## src/rtl/chan_pkg.sv

```systemverilog
// Shared constants for the channel framer: header layout and framer FSM encoding.
package chan_pkg;

    localparam logic [7:0] SYNC_BYTE = 8'hA5;

    localparam int unsigned SEQ_LSB  = 0;
    localparam int unsigned CHAN_LSB = 16;
    localparam int unsigned SYNC_LSB = 24;

    typedef enum logic {
        StHeader  = 1'b0,
        StPayload = 1'b1
    } state_e;

endpackage

```

## src/rtl/axi_skid_2.sv

```systemverilog
// Two-entry register skid buffer; in_ready_o is registered so the upstream ready
// never depends combinationally on out_ready_i.
module axi_skid_2 #(
    parameter int unsigned WIDTH = 33
) (
    input  logic             clk_i,
    input  logic             sync_reset_i,
    input  logic             in_valid_i,
    input  logic [WIDTH-1:0] in_data_i,
    output logic             in_ready_o,
    output logic             out_valid_o,
    output logic [WIDTH-1:0] out_data_o,
    input  logic             out_ready_i
);

    logic [1:0]       count_q, count_d;
    logic [WIDTH-1:0] ent0_q, ent0_d;
    logic [WIDTH-1:0] ent1_q, ent1_d;
    logic             rdy_q;
    logic             push, pop;

    assign push        = in_valid_i && rdy_q;
    assign pop         = (count_q != 2'd0) && out_ready_i;
    assign in_ready_o  = rdy_q;
    assign out_valid_o = (count_q != 2'd0);
    assign out_data_o  = ent0_q;

    // Entry 0 is always the head; it only changes on a pop or a push into an empty buffer.
    always_comb begin
        count_d = count_q;
        ent0_d  = ent0_q;
        ent1_d  = ent1_q;
        unique case ({push, pop})
            2'b10: begin
                if (count_q == 2'd0) begin
                    ent0_d = in_data_i;
                end else begin
                    ent1_d = in_data_i;
                end
                count_d = count_q + 2'd1;
            end
            2'b01: begin
                ent0_d  = ent1_q;
                count_d = count_q - 2'd1;
            end
            2'b11: begin
                if (count_q == 2'd1) begin
                    ent0_d = in_data_i;
                end else begin
                    ent0_d = ent1_q;
                    ent1_d = in_data_i;
                end
            end
            default: ;
        endcase
    end

    always_ff @(posedge clk_i) begin
        if (sync_reset_i) begin
            count_q <= 2'd0;
            ent0_q  <= '0;
            ent1_q  <= '0;
            rdy_q   <= 1'b0;
        end else begin
            count_q <= count_d;
            ent0_q  <= ent0_d;
            ent1_q  <= ent1_d;
            rdy_q   <= (count_d != 2'd2);
        end
    end

endmodule

```

## src/rtl/axi_chan_framer.sv

```systemverilog
// Prepends a {sync, chan_id, seq} header to each AXI-stream frame and forces tlast
// once a frame reaches MAX_FRAME payload words.
module axi_chan_framer
    import chan_pkg::*;
#(
    parameter int unsigned DATA_WIDTH = 32,
    parameter int unsigned MAX_FRAME  = 256,
    parameter int unsigned CNT_WIDTH  = 9,
    parameter logic [7:0]  SYNC_BYTE  = chan_pkg::SYNC_BYTE
) (
    input  logic                  clk,
    input  logic                  sync_reset,
    input  logic [7:0]            chan_id,
    input  logic                  s_axis_tvalid,
    input  logic [DATA_WIDTH-1:0] s_axis_tdata,
    input  logic                  s_axis_tlast,
    output logic                  s_axis_tready,
    output logic                  m_axis_tvalid,
    output logic [DATA_WIDTH-1:0] m_axis_tdata,
    output logic                  m_axis_tlast,
    input  logic                  m_axis_tready,
    output logic                  trunc_pulse,
    output logic [15:0]           seq_num
);

    state_e                state_q, state_d;
    logic [CNT_WIDTH-1:0]  cnt_q, cnt_d;
    logic [15:0]           seq_q, seq_d;
    logic                  trunc_q, trunc_d;
    logic                  skid_rdy, skid_vld;
    logic                  push_vld, s_ready, out_last, force_last;
    logic [DATA_WIDTH:0]   push_data, skid_out;
    logic [DATA_WIDTH-1:0] hdr;

    assign force_last = (cnt_q == CNT_WIDTH'(MAX_FRAME - 1));

    always_comb begin
        hdr                  = '0;
        hdr[SYNC_LSB +: 8]   = SYNC_BYTE;
        hdr[CHAN_LSB +: 8]   = chan_id;
        hdr[SEQ_LSB  +: 16]  = seq_q;
    end

    always_comb begin
        state_d   = state_q;
        cnt_d     = cnt_q;
        seq_d     = seq_q;
        trunc_d   = 1'b0;
        s_ready   = 1'b0;
        out_last  = 1'b0;
        push_vld  = 1'b0;
        push_data = {1'b0, hdr};
        unique case (state_q)
            // A header is only pushed once a sample is actually waiting.
            StHeader: begin
                push_vld = s_axis_tvalid;
                if (s_axis_tvalid && skid_rdy) begin
                    state_d = StPayload;
                end
            end
            StPayload: begin
                s_ready   = skid_rdy;
                push_vld  = s_axis_tvalid;
                out_last  = s_axis_tlast || force_last;
                push_data = {out_last, s_axis_tdata};
                if (s_axis_tvalid && skid_rdy) begin
                    if (out_last) begin
                        cnt_d   = '0;
                        seq_d   = seq_q + 16'd1;
                        state_d = StHeader;
                        trunc_d = force_last && !s_axis_tlast;
                    end else begin
                        cnt_d = cnt_q + CNT_WIDTH'(1);
                    end
                end
            end
            default: ;
        endcase
    end

    always_ff @(posedge clk) begin
        if (sync_reset) begin
            state_q <= StHeader;
            cnt_q   <= '0;
            seq_q   <= 16'd0;
            trunc_q <= 1'b0;
        end else begin
            state_q <= state_d;
            cnt_q   <= cnt_d;
            seq_q   <= seq_d;
            trunc_q <= trunc_d;
        end
    end

    axi_skid_2 #(
        .WIDTH(DATA_WIDTH + 1)
    ) u_skid (
        .clk_i        (clk),
        .sync_reset_i (sync_reset),
        .in_valid_i   (push_vld),
        .in_data_i    (push_data),
        .in_ready_o   (skid_rdy),
        .out_valid_o  (skid_vld),
        .out_data_o   (skid_out),
        .out_ready_i  (m_axis_tready)
    );

    assign s_axis_tready = s_ready && !sync_reset;
    assign m_axis_tvalid = skid_vld && !sync_reset;
    assign m_axis_tdata  = skid_out[DATA_WIDTH-1:0];
    assign m_axis_tlast  = skid_out[DATA_WIDTH];
    assign trunc_pulse   = trunc_q;
    assign seq_num       = seq_q;

endmodule
```

## config.mk

```make
export PLATFORM = ihp-sg13g2
export DESIGN_NAME = axi_chan_framer
export DESIGN_NICKNAME = d
export VERILOG_FILES = /design/src/rtl/chan_pkg.sv /design/src/rtl/axi_skid_2.sv /design/src/rtl/axi_chan_framer.sv
export SDC_FILE = /design/constraint.sdc
export NUM_CORES = 1
export LEC_CHECK = 0
export BUFFER_PORTS_ARGS = -buffer_cell sg13g2_buf_2
export CAP_MARGIN = 25
export CORE_MARGIN = 20
export CORE_UTILIZATION = 40
export DETAILED_ROUTE_END_ITERATION = 16
export SYNTH_ARGS = -nofsm -noshare
export SYNTH_HDL_FRONTEND = slang
export SYNTH_HIERARCHICAL = 1
export SYNTH_SLANG_ARGS = --single-unit
```

## constraint.sdc

```tcl
create_clock -name clk -period 1.8 [get_ports clk]
set_clock_uncertainty 0.1 [all_clocks]
set_input_delay 0.18 -clock clk [delete_from_list [all_inputs] [get_ports clk]]
set_output_delay 0.18 -clock clk [all_outputs]
set_load 0.05 [all_outputs]
```

Word-level counts from Yosys, hierarchy flattened
Cells that the tools add are included.
- add/subtract/negate cells: 4
- eq/ne operators: 9
- muxes and demuxes: 14
- bitwise gates (word level): 3
- reductions and logical operators: 17
- operators by type and width (cell ; number):
    $mux 33 ; 5
    $pmux 33 s3 ; 1
    $pmux 33 s2 ; 1
    $add 16x1->16 const B ; 1
    $add 9x1->9 const B ; 1
    $eq 9x8->1 const B ; 1
    $mux 9 ; 1
    $ne 2x2->1 const B ; 3
    $reduce_and 3->1 ; 2
    $logic_and 1x1->1 ; 5
    $eq 2x1->1 const B ; 2
    $eq 2x2->1 const B ; 2
    $mux 1 ; 4
    $pmux 2 s2 ; 1
    $reduce_and 2->1 ; 2
    $reduce_bool 2->1 ; 2
    $reduce_or 4->1 ; 1
    $not 1->1 ; 3
    $reduce_bool 3->1 ; 1
    $add 2x1->2 const B ; 1
    $logic_not 1->1 ; 2
    $logic_not 2->1 ; 1
    $ne 2x1->1 const B ; 1
    $pmux 1 s2 ; 1
    2 further kinds ; 2
- register bits: 96
- output and inout bits: 52
- logic and storage cells: 55

Logic depth before layout (Yosys ltp)
Gate-level depths: netlist of the first run.
- depth after elaboration: 5
- depth in mapped cells: 7

Cells and area by module
Netlist of the first run, hierarchy kept.
- by module, submodules not included (module ; times used ; cells an instance ; area each (um^2)):
    axi_skid_2 ; 1 ; 356 ; 6519.1
    axi_chan_framer ; 1 ; 205 ; 3155.1

Least setup slack after synthesis of the first run
Ideal clock, no wire load.
- path kind: reg-to-reg
- from: reg seq_q[0] (netlist: seq_num[0])
- to: reg seq_q[15] (netlist: seq_num[15])
- setup time: 0.126 ns
- data arrival time: 1.224 ns
- data required time: 1.574 ns
- slack: 0.350 ns
- stages on the path, launching flop included: 6
- period minus slack after synthesis: 1.450 ns
- cells stage by stage: dfrbpq_1 -> nand4_1 -> nor4_1 -> nand4_1 -> or3_1 -> a21oi_1
- word-level cells in the longest chain between the ends: 1
- RTL lines (item ; RTL line ; RTL):
    from (decl) ; axi_chan_framer.sv:28 ; logic [15:0] seq_q, seq_d;
    from (signal assigned) ; axi_chan_framer.sv:90 ; seq_q <= seq_d;
    $add 16x1->16 ; axi_chan_framer.sv:69 ; seq_d = seq_q + 16'd1;
No other way between the ends.
A chain may end at the register's enable or synchronous reset.

Worst setup path in the final report of the first run
- from: reg cnt_q[2]
- to: reg seq_q[8] (netlist: seq_num[8])
- word-level cells in the longest chain between the ends: 3
- RTL lines (item ; RTL line ; RTL):
    from (decl) ; axi_chan_framer.sv:27 ; logic [CNT_WIDTH-1:0] cnt_q, cnt_d;
    from (signal assigned) ; axi_chan_framer.sv:89 ; cnt_q <= cnt_d;
    $eq 9x8->1 ; axi_chan_framer.sv:35 ; assign force_last = (cnt_q == CNT_WIDTH'(MAX_FRAME - 1));
    $logic_or 1x1->1 ; axi_chan_framer.sv:64 ; out_last = s_axis_tlast || force_last;
    $reduce_and 3->1 (no line) ; -- ;
No other way between the ends.

==> run metrics, run 1 <==
cell-internal power 4.50 mW; drt total wl about 19 mm; share of cells above drive strength 1 24.4%; Top Ports 97; first-pass GRT wire length 30.6 mm; Synth Instances 561; Pre-antenna DRT Iters 4; Max Cap Violations 0; sequential fraction of the synthesis area 48.6%; PostCTS Resize Cnt 0; CP Data Required Time 1.87 ns; Vias/cell 5.59; antenna violations before repair 0; crit start category flop; core area 0.0234 mm2; Residual DRC 0; PwrDens 461 mW/mm2; fin. max-slew vios 0; top-count cell post-synth dfrbpq_1; crit-path max FO 7; status finished, violations left; hold path startpoint s_axis_tvalid; switching share of power around 18%; # rows 40; failing checks fanout limit; Yosys top cell area share 48.6%; Final GP Congestion roughly 0.56; Root Buffer buf_8; largest net degree at the start of global routing 17; H-tree lvl count 4; CTS Buffer Depth 2; vias in the first global route approximately 4700; critical path class flop to flop; CTS tree built; crit path time final 1.56 ns; Synth Flop Type dfrbpq_1; starting density of the core 41.3%; final worst slack 0.237 ns; P_sw 987 uW; PortBufs 96; Post-Layout Cell Count 787; worst r2r src cnt_q[2]; worst slew pin tran 0.324 ns; FF+latch count, synth 96; Netlist cell types 35; Tcrit/Tclk final 86.8%; Die W 196 um; WL per Instance 24.6 um; diodes inserted 0; Tot GR Track Use 6.90%; hold buffers post-CTS 0; 1st-iter DRT viols 177; Final setup viols 0; Final Hold Viols 0; CTS buffer count 17; Leakage 772 nW; RSZ-0062 raised after global routing no; largest cells by area after synthesis dfrbpq_1 (49%), nor4_2 (7.0%), nand2_1 (6.2%); via count 4400; clock latency at the later pin of the worst-skew pair ~0.3 ns; Avg Inst Size Synth 17.2 um2; post-CTS setup buffer count 0; die outline area between 0.03 and 0.04 mm2; nets@finish 834; hold_ws between 0.02 and 0.025 ns; Worst Hold Class input port to flop; most frequent cells after synthesis dfrbpq_1 (96), nand2_1 (82), a21oi_1 (55); crit path DAT 1.63 ns; synth warn 4; area grow syn2layout 23.0%; relative slew slack 87.1%; Setup crit start cnt_q[2]; Reg power frac 54.9%; Clk pwr share between 30% and 40%; setup TNS 0 ns; Setup crit end kind flop; CTS sink cnt 96; post-route ant nets 0; Max Fclk 640 MHz; tapcell count 0; placed cells 770; Comb pwr share 9.4%; area leader, netlist dfrbpq_1; Worst-path clk slew ~0.030 ns; max-fanout violation count 1; VDD IR max 5.37 mV; DP Worst Slack 0.246 ns; grt total ovfl 0; DP Wirelength ~16 mm; DIE HEIGHT 196 um; synthesized area a little under 0.01 mm2
layer usage:
layer | global-route usage [%] | wire [um]
Metal2 | 17.4 | 10800
Metal3 | 10.9 | 8380
Metal4 | 0 | 204
Metal5 | 0 | 0
cell type report:
class	instances	area, um2
clock buffer	17	749
fill	1384	11500
inverter	9	49.0
multi-input combinational	415	4370
sequential	96	4700
tie	96	697
timing repair buffer	154	1330
critical path: stages (launching register included):
cell and delay [ns]:
dfrbpq_1 0.24, nand4_1 0.23, nor4_2 0.27, o21ai_1 0.20, buf_1 0.17, or3_1 0.16
a21oi_1 0.08
cell families (layout without fill, tap and decap cells):
family          after synthesis  in the layout  synth area share [%]
flops                        96             96                  48.6
simple gates                301            301                  32.0
compound gates               87             87                  8.34
buf+inv                      48            180                  6.06
mux                          21             21                  3.94
xor+xnor                      6              6                 0.900
other cells                   2             96                 0.150
metrics by stage:
step	power, mW	utilization [%]	cell area [um2]
finish	5.49	50.8	11900
global route	5.65	50.8	11900
CTS	5.53	50.8	11900
detailed placement	3.55	47.6	11100
global placement	3.54	47.6	11100
floorplan	3.42	-	10400
power by group through the flow:
stage	Sequential (mW)	Clock (mW)	Combinational (mW)
3_5_place_dp	3.04	0	0.515
5_1_grt	3.01	2.08	0.560
6_report	3.01	1.96	0.514
2_1_floorplan	3.13	0	0.284
3_3_place_gp	3.04	0	0.510
4_1_cts	3.01	2.00	0.517
flip-flops by register name, summed over array words and instances, names as in the netlist:
register,flops
cnt_q,9
seq_num,16
state_q,1
trunc_pulse,1
u_skid/count_q,2
u_skid/ent1_q,33
u_skid/in_ready_o,1
u_skid/out_data_o,33
layout by cell type, fill, tap and decap left out, types with 10 or more instances in the layout:
| cell type | instances |
|---|---|
| a21oi_1 | 55 |
| buf_1 | 46 |
| buf_16 | 16 |
| buf_2 | 107 |
| dfrbpq_1 | 96 |
| mux2_1 | 21 |
| nand2_1 | 82 |
| nand2b_1 | 10 |
| nor2_1 | 23 |
| nor2_2 | 31 |
| nor2b_1 | 39 |
| nor3_1 | 37 |
| nor4_2 | 31 |
| o21ai_1 | 26 |
| or3_1 | 10 |
| tiehi | 96 |
final timing paths:
path	slack, ns	depth (start not counted)	endpoint
max	0.24	6	seq_num[8]
min reg2reg	0.20	2	u_skid/ent1_q[26]
min	0.02	3	state_q
max reg2reg	0.24	6	seq_num[8]
No activity file was read; power rests on OpenSTA's default activity.
==> inputs of run 2 (changes only) <==
--- a/config.mk
+++ b/config.mk
@@ -9,7 +9,9 @@
 export CAP_MARGIN = 25
 export CORE_MARGIN = 20
 export CORE_UTILIZATION = 40
+export CTS_CLUSTER_SIZE = 4
 export DETAILED_ROUTE_END_ITERATION = 16
+export RECOVER_POWER = 25
 export SYNTH_ARGS = -nofsm -noshare
 export SYNTH_HDL_FRONTEND = slang
 export SYNTH_HIERARCHICAL = 1
==> run metrics, run 2 (same netlist as run 1, synthesis figures left out) <==
Residual DRC 0 (unchanged); total power 5.47 mW (was 5.49 mW); CP Data Required Time 1.87 ns (about the same); starting density of the core 41.3% (unchanged); final worst slack 0.239 ns (was 0.237 ns); Setup crit end kind flop (unchanged); nets@finish 834 (unchanged); Worst path max stage delay 0.27 ns (about the same); max-fanout violation count 1 (unchanged); Tot GR Track Use 6.90% (unchanged); Clk pwr share 35.8% (about the same); Max Fclk 640 MHz (about the same); crit path DAT 1.63 ns (about the same); Comb pwr share 9.2% (was 9.4%); post-route ant nets 0 (unchanged); fin. max-slew vios 0 (unchanged); tapcell count 0 (unchanged); setup TNS 0 ns (unchanged); PortBufs 96 (unchanged); most frequent cells in the layout dfrbpq_1 (96), tiehi (96), nand2_1 (82) (was buf_2 (107), dfrbpq_1 (96), tiehi (96)); WP buf/inv 1 (unchanged); PostCTS Resize Cnt 0 (unchanged); Worst Hold Class input port to flop (unchanged); RSZ-0062 raised after global routing no (unchanged); failing checks fanout limit (unchanged); DP Worst Slack 0.246 ns (unchanged); Final Hold Viols 0 (unchanged); CTS Buffer Depth 2 (unchanged); Root Buffer buf_8 (unchanged); worst slew pin tran 0.324 ns (about the same); grt total ovfl 0 (unchanged); Final setup viols 0 (unchanged); via count 4428 (was 4400); switching share of power 18.0% (about the same); Die W 196 um (unchanged); VDD IR max 5.35 mV (was 5.37 mV); post-CTS setup buffer count 0 (unchanged); relative slew slack 87.1% (about the same); vias in the first global route 4675 (unchanged); core area 0.0234 mm2 (unchanged); PwrDens 462 mW/mm2 (was 461 mW/mm2); WL per Instance 24.6 um (about the same); cell-internal power 4.48 mW (was 4.50 mW); Reg power frac 55.0% (was 54.9%); H-tree lvl count 4 (unchanged); diodes inserted 0 (unchanged); largest net degree at the start of global routing 17 (unchanged); share of cells above drive strength 1 19.9% (was 24.4%); crit start category flop (unchanged); DIE HEIGHT 196 um (unchanged); Critical Path, Cell by Cell nand4_1, nor4_2, o21ai_1, buf_1, or3_1, a21oi_1 (unchanged); crit path time final 1.56 ns (about the same); antenna violations before repair 0 (unchanged); crit-path max FO 7 (unchanged); Worst-path clk slew 0.03 ns (about the same); CTS tree built (unchanged); CTS sink cnt 96 (unchanged); drt total wl 19.3 mm (was 19.4 mm); CP top delay family simple AND/OR/NAND/NOR gates (unchanged); hold buffers post-CTS 0 (unchanged); clock latency at the later pin of the worst-skew pair 0.30 ns (about the same); Top Ports 97 (unchanged); critical path class flop to flop (unchanged); area grow syn2layout 22.3% (was 23.0%); Final GP Congestion 0.562 (unchanged); # rows 40 (unchanged); 1st-iter DRT viols 172 (was 177); Pre-antenna DRT Iters 4 (unchanged); Tcrit/Tclk final 86.7% (was 86.8%); Leakage 771 nW (was 772 nW); slowest CP cell nor4_2 (unchanged); CTS buffer count 17 (unchanged); DP Wirelength 15.5 mm (unchanged); die outline area 0.0382 mm2 (unchanged); Max Cap Violations 0 (unchanged); P_sw 985 uW (was 987 uW); status finished, violations left (unchanged); first-pass GRT wire length 30.6 mm (unchanged); Vias/cell 5.63 (was 5.59)
[run 2: cell types whose count changed in the layout (fill, tap and decap cells not counted)]
cell   delta
buf_1    +35
buf_2    -35
[run 2: area by class of cell]
cell class	count	area (um2)
Timing Repair Buffer	154	1260
Sequential cell	96	4700
Multi-Input combinational cell	415	4370
Tie cell	96	697
Inverter	9	49.0
Fill cell	1403	11600
Clock buffer	17	749
[run 2: routing by layer]
metal	vias to the layer above	GRT usage [%]	wire length [um]
Metal2	1985	17.4	10700
Metal4	0	0	239
Metal1	2372	-	-
Metal5	-	0	0
Metal3	71	10.9	8380
[run 2: worst min-delay path, stage by stage]
cell and delay (ns):
buf_2 0.08, a21oi_1 0.08, nor4_1 0.04
[run 2: path summary, 6_finish.rpt]
check               startpoint           endpoint  slack, ns  cells past startpoint
max                   cnt_q[2]         seq_num[8]       0.24                      6
min              s_axis_tvalid            state_q       0.02                      3
max reg2reg           cnt_q[2]         seq_num[8]       0.24                      6
min reg2reg  u_skid/ent1_q[26]  u_skid/ent1_q[26]       0.20                      2
[run 2: power groups by stage]
stage | Clock (mW) | Sequential, mW | Combinational, mW
2_1_floorplan | 0 | 3.13 | 0.284
4_1_cts | 2.00 | 3.01 | 0.517
6_report | 1.96 | 3.01 | 0.502
3_3_place_gp | 0 | 3.04 | 0.510
5_1_grt | 2.08 | 3.01 | 0.546
3_5_place_dp | 0 | 3.04 | 0.515
[run 2: metrics by stage]
step                      cell area (um2)  hold slack (ns)  util (%)  instances
after global placement              11100            0.187      47.6        770
after global routing                11800           0.0290      50.5        787
after CTS                           11900           0.0165      50.8        787
final                               11800           0.0228      50.5        787
after detailed placement            11100            0.193      47.6        770
after floorplan                     10400            0.179         -        655
==> inputs of run 3 (changes only) <==
--- a/config.mk
+++ b/config.mk
@@ -5,8 +5,10 @@
 export SDC_FILE = /design/constraint.sdc
 export NUM_CORES = 1
 export LEC_CHECK = 0
+export ABC_AREA = 1
 export BUFFER_PORTS_ARGS = -buffer_cell sg13g2_buf_2
 export CAP_MARGIN = 25
+export CORE_ASPECT_RATIO = 0.75
 export CORE_MARGIN = 20
 export CORE_UTILIZATION = 40
 export CTS_CLUSTER_SIZE = 4
==> run metrics, run 3 <==
drt total wl 20.1 mm (was 19.3 mm); nets@finish 942 (was 834); die outline area 0.0385 mm2 (was 0.0382 mm2); CTS Buffer Depth 2 (unchanged); starting density of the core 42.1% (was 41.3%); area grow syn2layout 24.0% (was 22.3%); register area 0.00470 mm2 (unchanged); Worst path max stage delay 0.21 ns (was 0.27 ns); commonest non-fill, non-tap cell in the layout nand2_1; CP Data Required Time 1.88 ns (was 1.87 ns); Tcrit/Tclk final 82.8% (was 86.7%); crit path DAT 1.57 ns (was 1.63 ns); busiest grt layer Metal2 (unchanged); relative slew slack 90.0% (was 87.1%); Leakage 731 nW (was 771 nW); H-tree lvl count 4 (unchanged); largest net degree at the start of global routing 17 (unchanged); Metal3 Track Usage GR 13.2% (was 10.9%); core area 0.0231 mm2 (was 0.0234 mm2); fin. max-slew vios 0 (unchanged); 1st-iter DRT viols 142 (was 172); Max Cap Violations 0 (unchanged); setup TNS 0 ns (unchanged); WP buf/inv 1 (unchanged); crit start category flop (unchanged); Final Hold Viols 0 (unchanged); Top Ports 97 (unchanged); VDD IR max 7.11 mV (was 5.35 mV); via count 4683 (was 4428); grt total ovfl 0 (unchanged); largest cells by area after synthesis dfrbpq_1 (48%), nand2_1 (9.9%), a21oi_1 (7.0%) (was dfrbpq_1 (49%), nor4_2 (7.0%), nand2_1 (6.2%)); Multi-input gate area 0.00423 mm2 (was 0.00437 mm2); failing checks fanout limit (unchanged); Max Fclk 671 MHz (was 640 MHz); post-CTS setup buffer count 0 (unchanged); most frequent cells in the layout nand2_1 (133), dfrbpq_1 (96), tiehi (96) (was dfrbpq_1 (96), tiehi (96), nand2_1 (82)); CP most frequent cell nand2_1; Yosys top cell area share 48.4% (was 48.6%); Post-Layout Cell Count 895 (was 787); status finished, violations left (unchanged); Setup crit end kind flop (unchanged); WL per Instance 22.4 um (was 24.6 um); diodes inserted 0 (unchanged); DIE HEIGHT 175 um (was 196 um); Root Buffer buf_8 (unchanged); PostCTS Resize Cnt 0 (unchanged); Avg Inst Size Synth 14.5 um2 (was 17.2 um2); DP Wirelength 16.1 mm (was 15.5 mm); slowest CP cell dfrbpq_1 (was nor4_2); PwrDens 595 mW/mm2 (was 462 mW/mm2); Synth Instances 669 (was 561); tapcell count 0 (unchanged); max-fanout violation count 1 (unchanged); # rows 34 (was 40); Vias/cell 5.23 (was 5.63); FF+latch count, synth 96 (unchanged); share of cells above drive strength 1 15.4% (was 19.9%); post-route ant nets 0 (unchanged); antenna violations before repair 0 (unchanged); Final GP Congestion 0.533 (was 0.562); CTS sink cnt 96 (unchanged); vias in the first global route 5057 (was 4675); crit-path max FO 6 (was 7); CP top delay family simple AND/OR/NAND/NOR gates (unchanged); synthesized area 0.00971 mm2 (was 0.00967 mm2); Final setup viols 0 (unchanged); RSZ-0062 raised after global routing no (unchanged); most frequent cells after synthesis nand2_1 (133), dfrbpq_1 (96), a21oi_1 (75) (was dfrbpq_1 (96), nand2_1 (82), a21oi_1 (55)); Worst-path clk slew 0.03 ns (about the same); CTS tree built (unchanged); top-count cell post-synth nand2_1 (was dfrbpq_1); Metal2 track demand over resource 15.5% (was 17.4%); synth warn 4 (unchanged); Critical Path, Cell by Cell nand2_1, inv_1, nand2_1, nor3_1, nand3_1, nor2b_2, nand3_1, nand2_1, nand2_1, nor2b_1 (was nand4_1, nor4_2, o21ai_1, buf_1, or3_1, a21oi_1); placed cells 876 (was 770); Die W 220 um (was 196 um); area leader, netlist dfrbpq_1 (unchanged); Tot GR Track Use 7.13% (was 6.90%); clock latency at the later pin of the worst-skew pair 0.29 ns (was 0.30 ns); Netlist cell types 28 (was 35); Metal4 Use GR 0% (unchanged); # fillers 1401 (was 1403); Residual DRC 0 (unchanged); crit path time final 1.49 ns (was 1.56 ns); Pre-antenna DRT Iters 4 (unchanged); Worst Hold Class input port to flop (unchanged); worst slew pin tran 0.250 ns (was 0.324 ns); Synth Flop Type dfrbpq_1 (unchanged); critical path class flop to flop (unchanged); PortBufs 96 (unchanged); first-pass GRT wire length 31.7 mm (was 30.6 mm); CTS buffer count 17 (unchanged); sequential fraction of the synthesis area 48.4% (was 48.6%)
## run 3: worst paths after layout
| path | cells after the start | start | endpoint | slack, ns |
|---|---|---|---|---|
| worst max-delay path | 10 | seq_num[0] | seq_num[15] | 0.31 |
| worst min-delay path | 3 | s_axis_tvalid | state_q | 0.03 |
| worst max register to register | 10 | seq_num[0] | seq_num[15] | 0.31 |
| worst min register to register | 2 | cnt_q[8] | cnt_q[8] | 0.18 |
## run 3: per-layer routing
metal	share of wire [%]	wire length, um
Metal2	48	9550
Metal3	51	10200
Metal4	1.8	364
Metal5	0.045	9
## run 3: cells by family after synthesis
group / synth area share [%]
buffers and inverters: 7.88
other: 0.149
AND/OR/NAND/NOR: 32.4
AO/OA/AOI/OAI: 8.26
multiplexers: 2.43
flip-flops: 48.4
XOR/XNOR: 0.448
## run 3: report_power, final
part | total, mW | switching [mW] | internal, mW
Combinational | 1.78 | 1.17 | 0.612
Sequential | 3.42 | 0.101 | 3.32
Clock | 1.97 | 0.635 | 1.33
Total | 7.17 | 1.91 | 5.26
## run 3: timing repair
action,4_1_cts,5_1_grt
hold buffers,2,0
setup endpoints to repair,0,0
endpoints found under the hold margin,3,0
## run 3: final cells by class
type	instances	area share, %
inverters	66	3.13
repair buffers	156	10.7
tie cells	96	5.78
clock buffers	17	6.22
flip-flops and latches	96	39.0
multi-input cells	464	35.1
## run 3: stage by stage
step | power (mW) | hold slack (ns) | util, % | setup slack, ns | area (um2)
final | 7.17 | 0.0274 | 52.2 | 0.310 | 12000
after global routing | 7.47 | 0.0280 | 52.2 | 0.118 | 12000
after CTS | 7.30 | 0.0136 | 52.5 | 0.279 | 12100
after detailed placement | 5.32 | 0.175 | 49.1 | 0.292 | 11300
after global placement | 5.30 | 0.174 | 49.1 | 0.311 | 11300
after floorplan | 4.84 | 0.141 | - | 0.403 | 10400
## run 3: worst reg2reg max path, delay by kind of cell, from the launching register on
kind	cells	stage delay (ns)
AND/OR/NAND/NOR	9	0.99
buffers and inverters	1	0.07
flip-flops	1	0.21
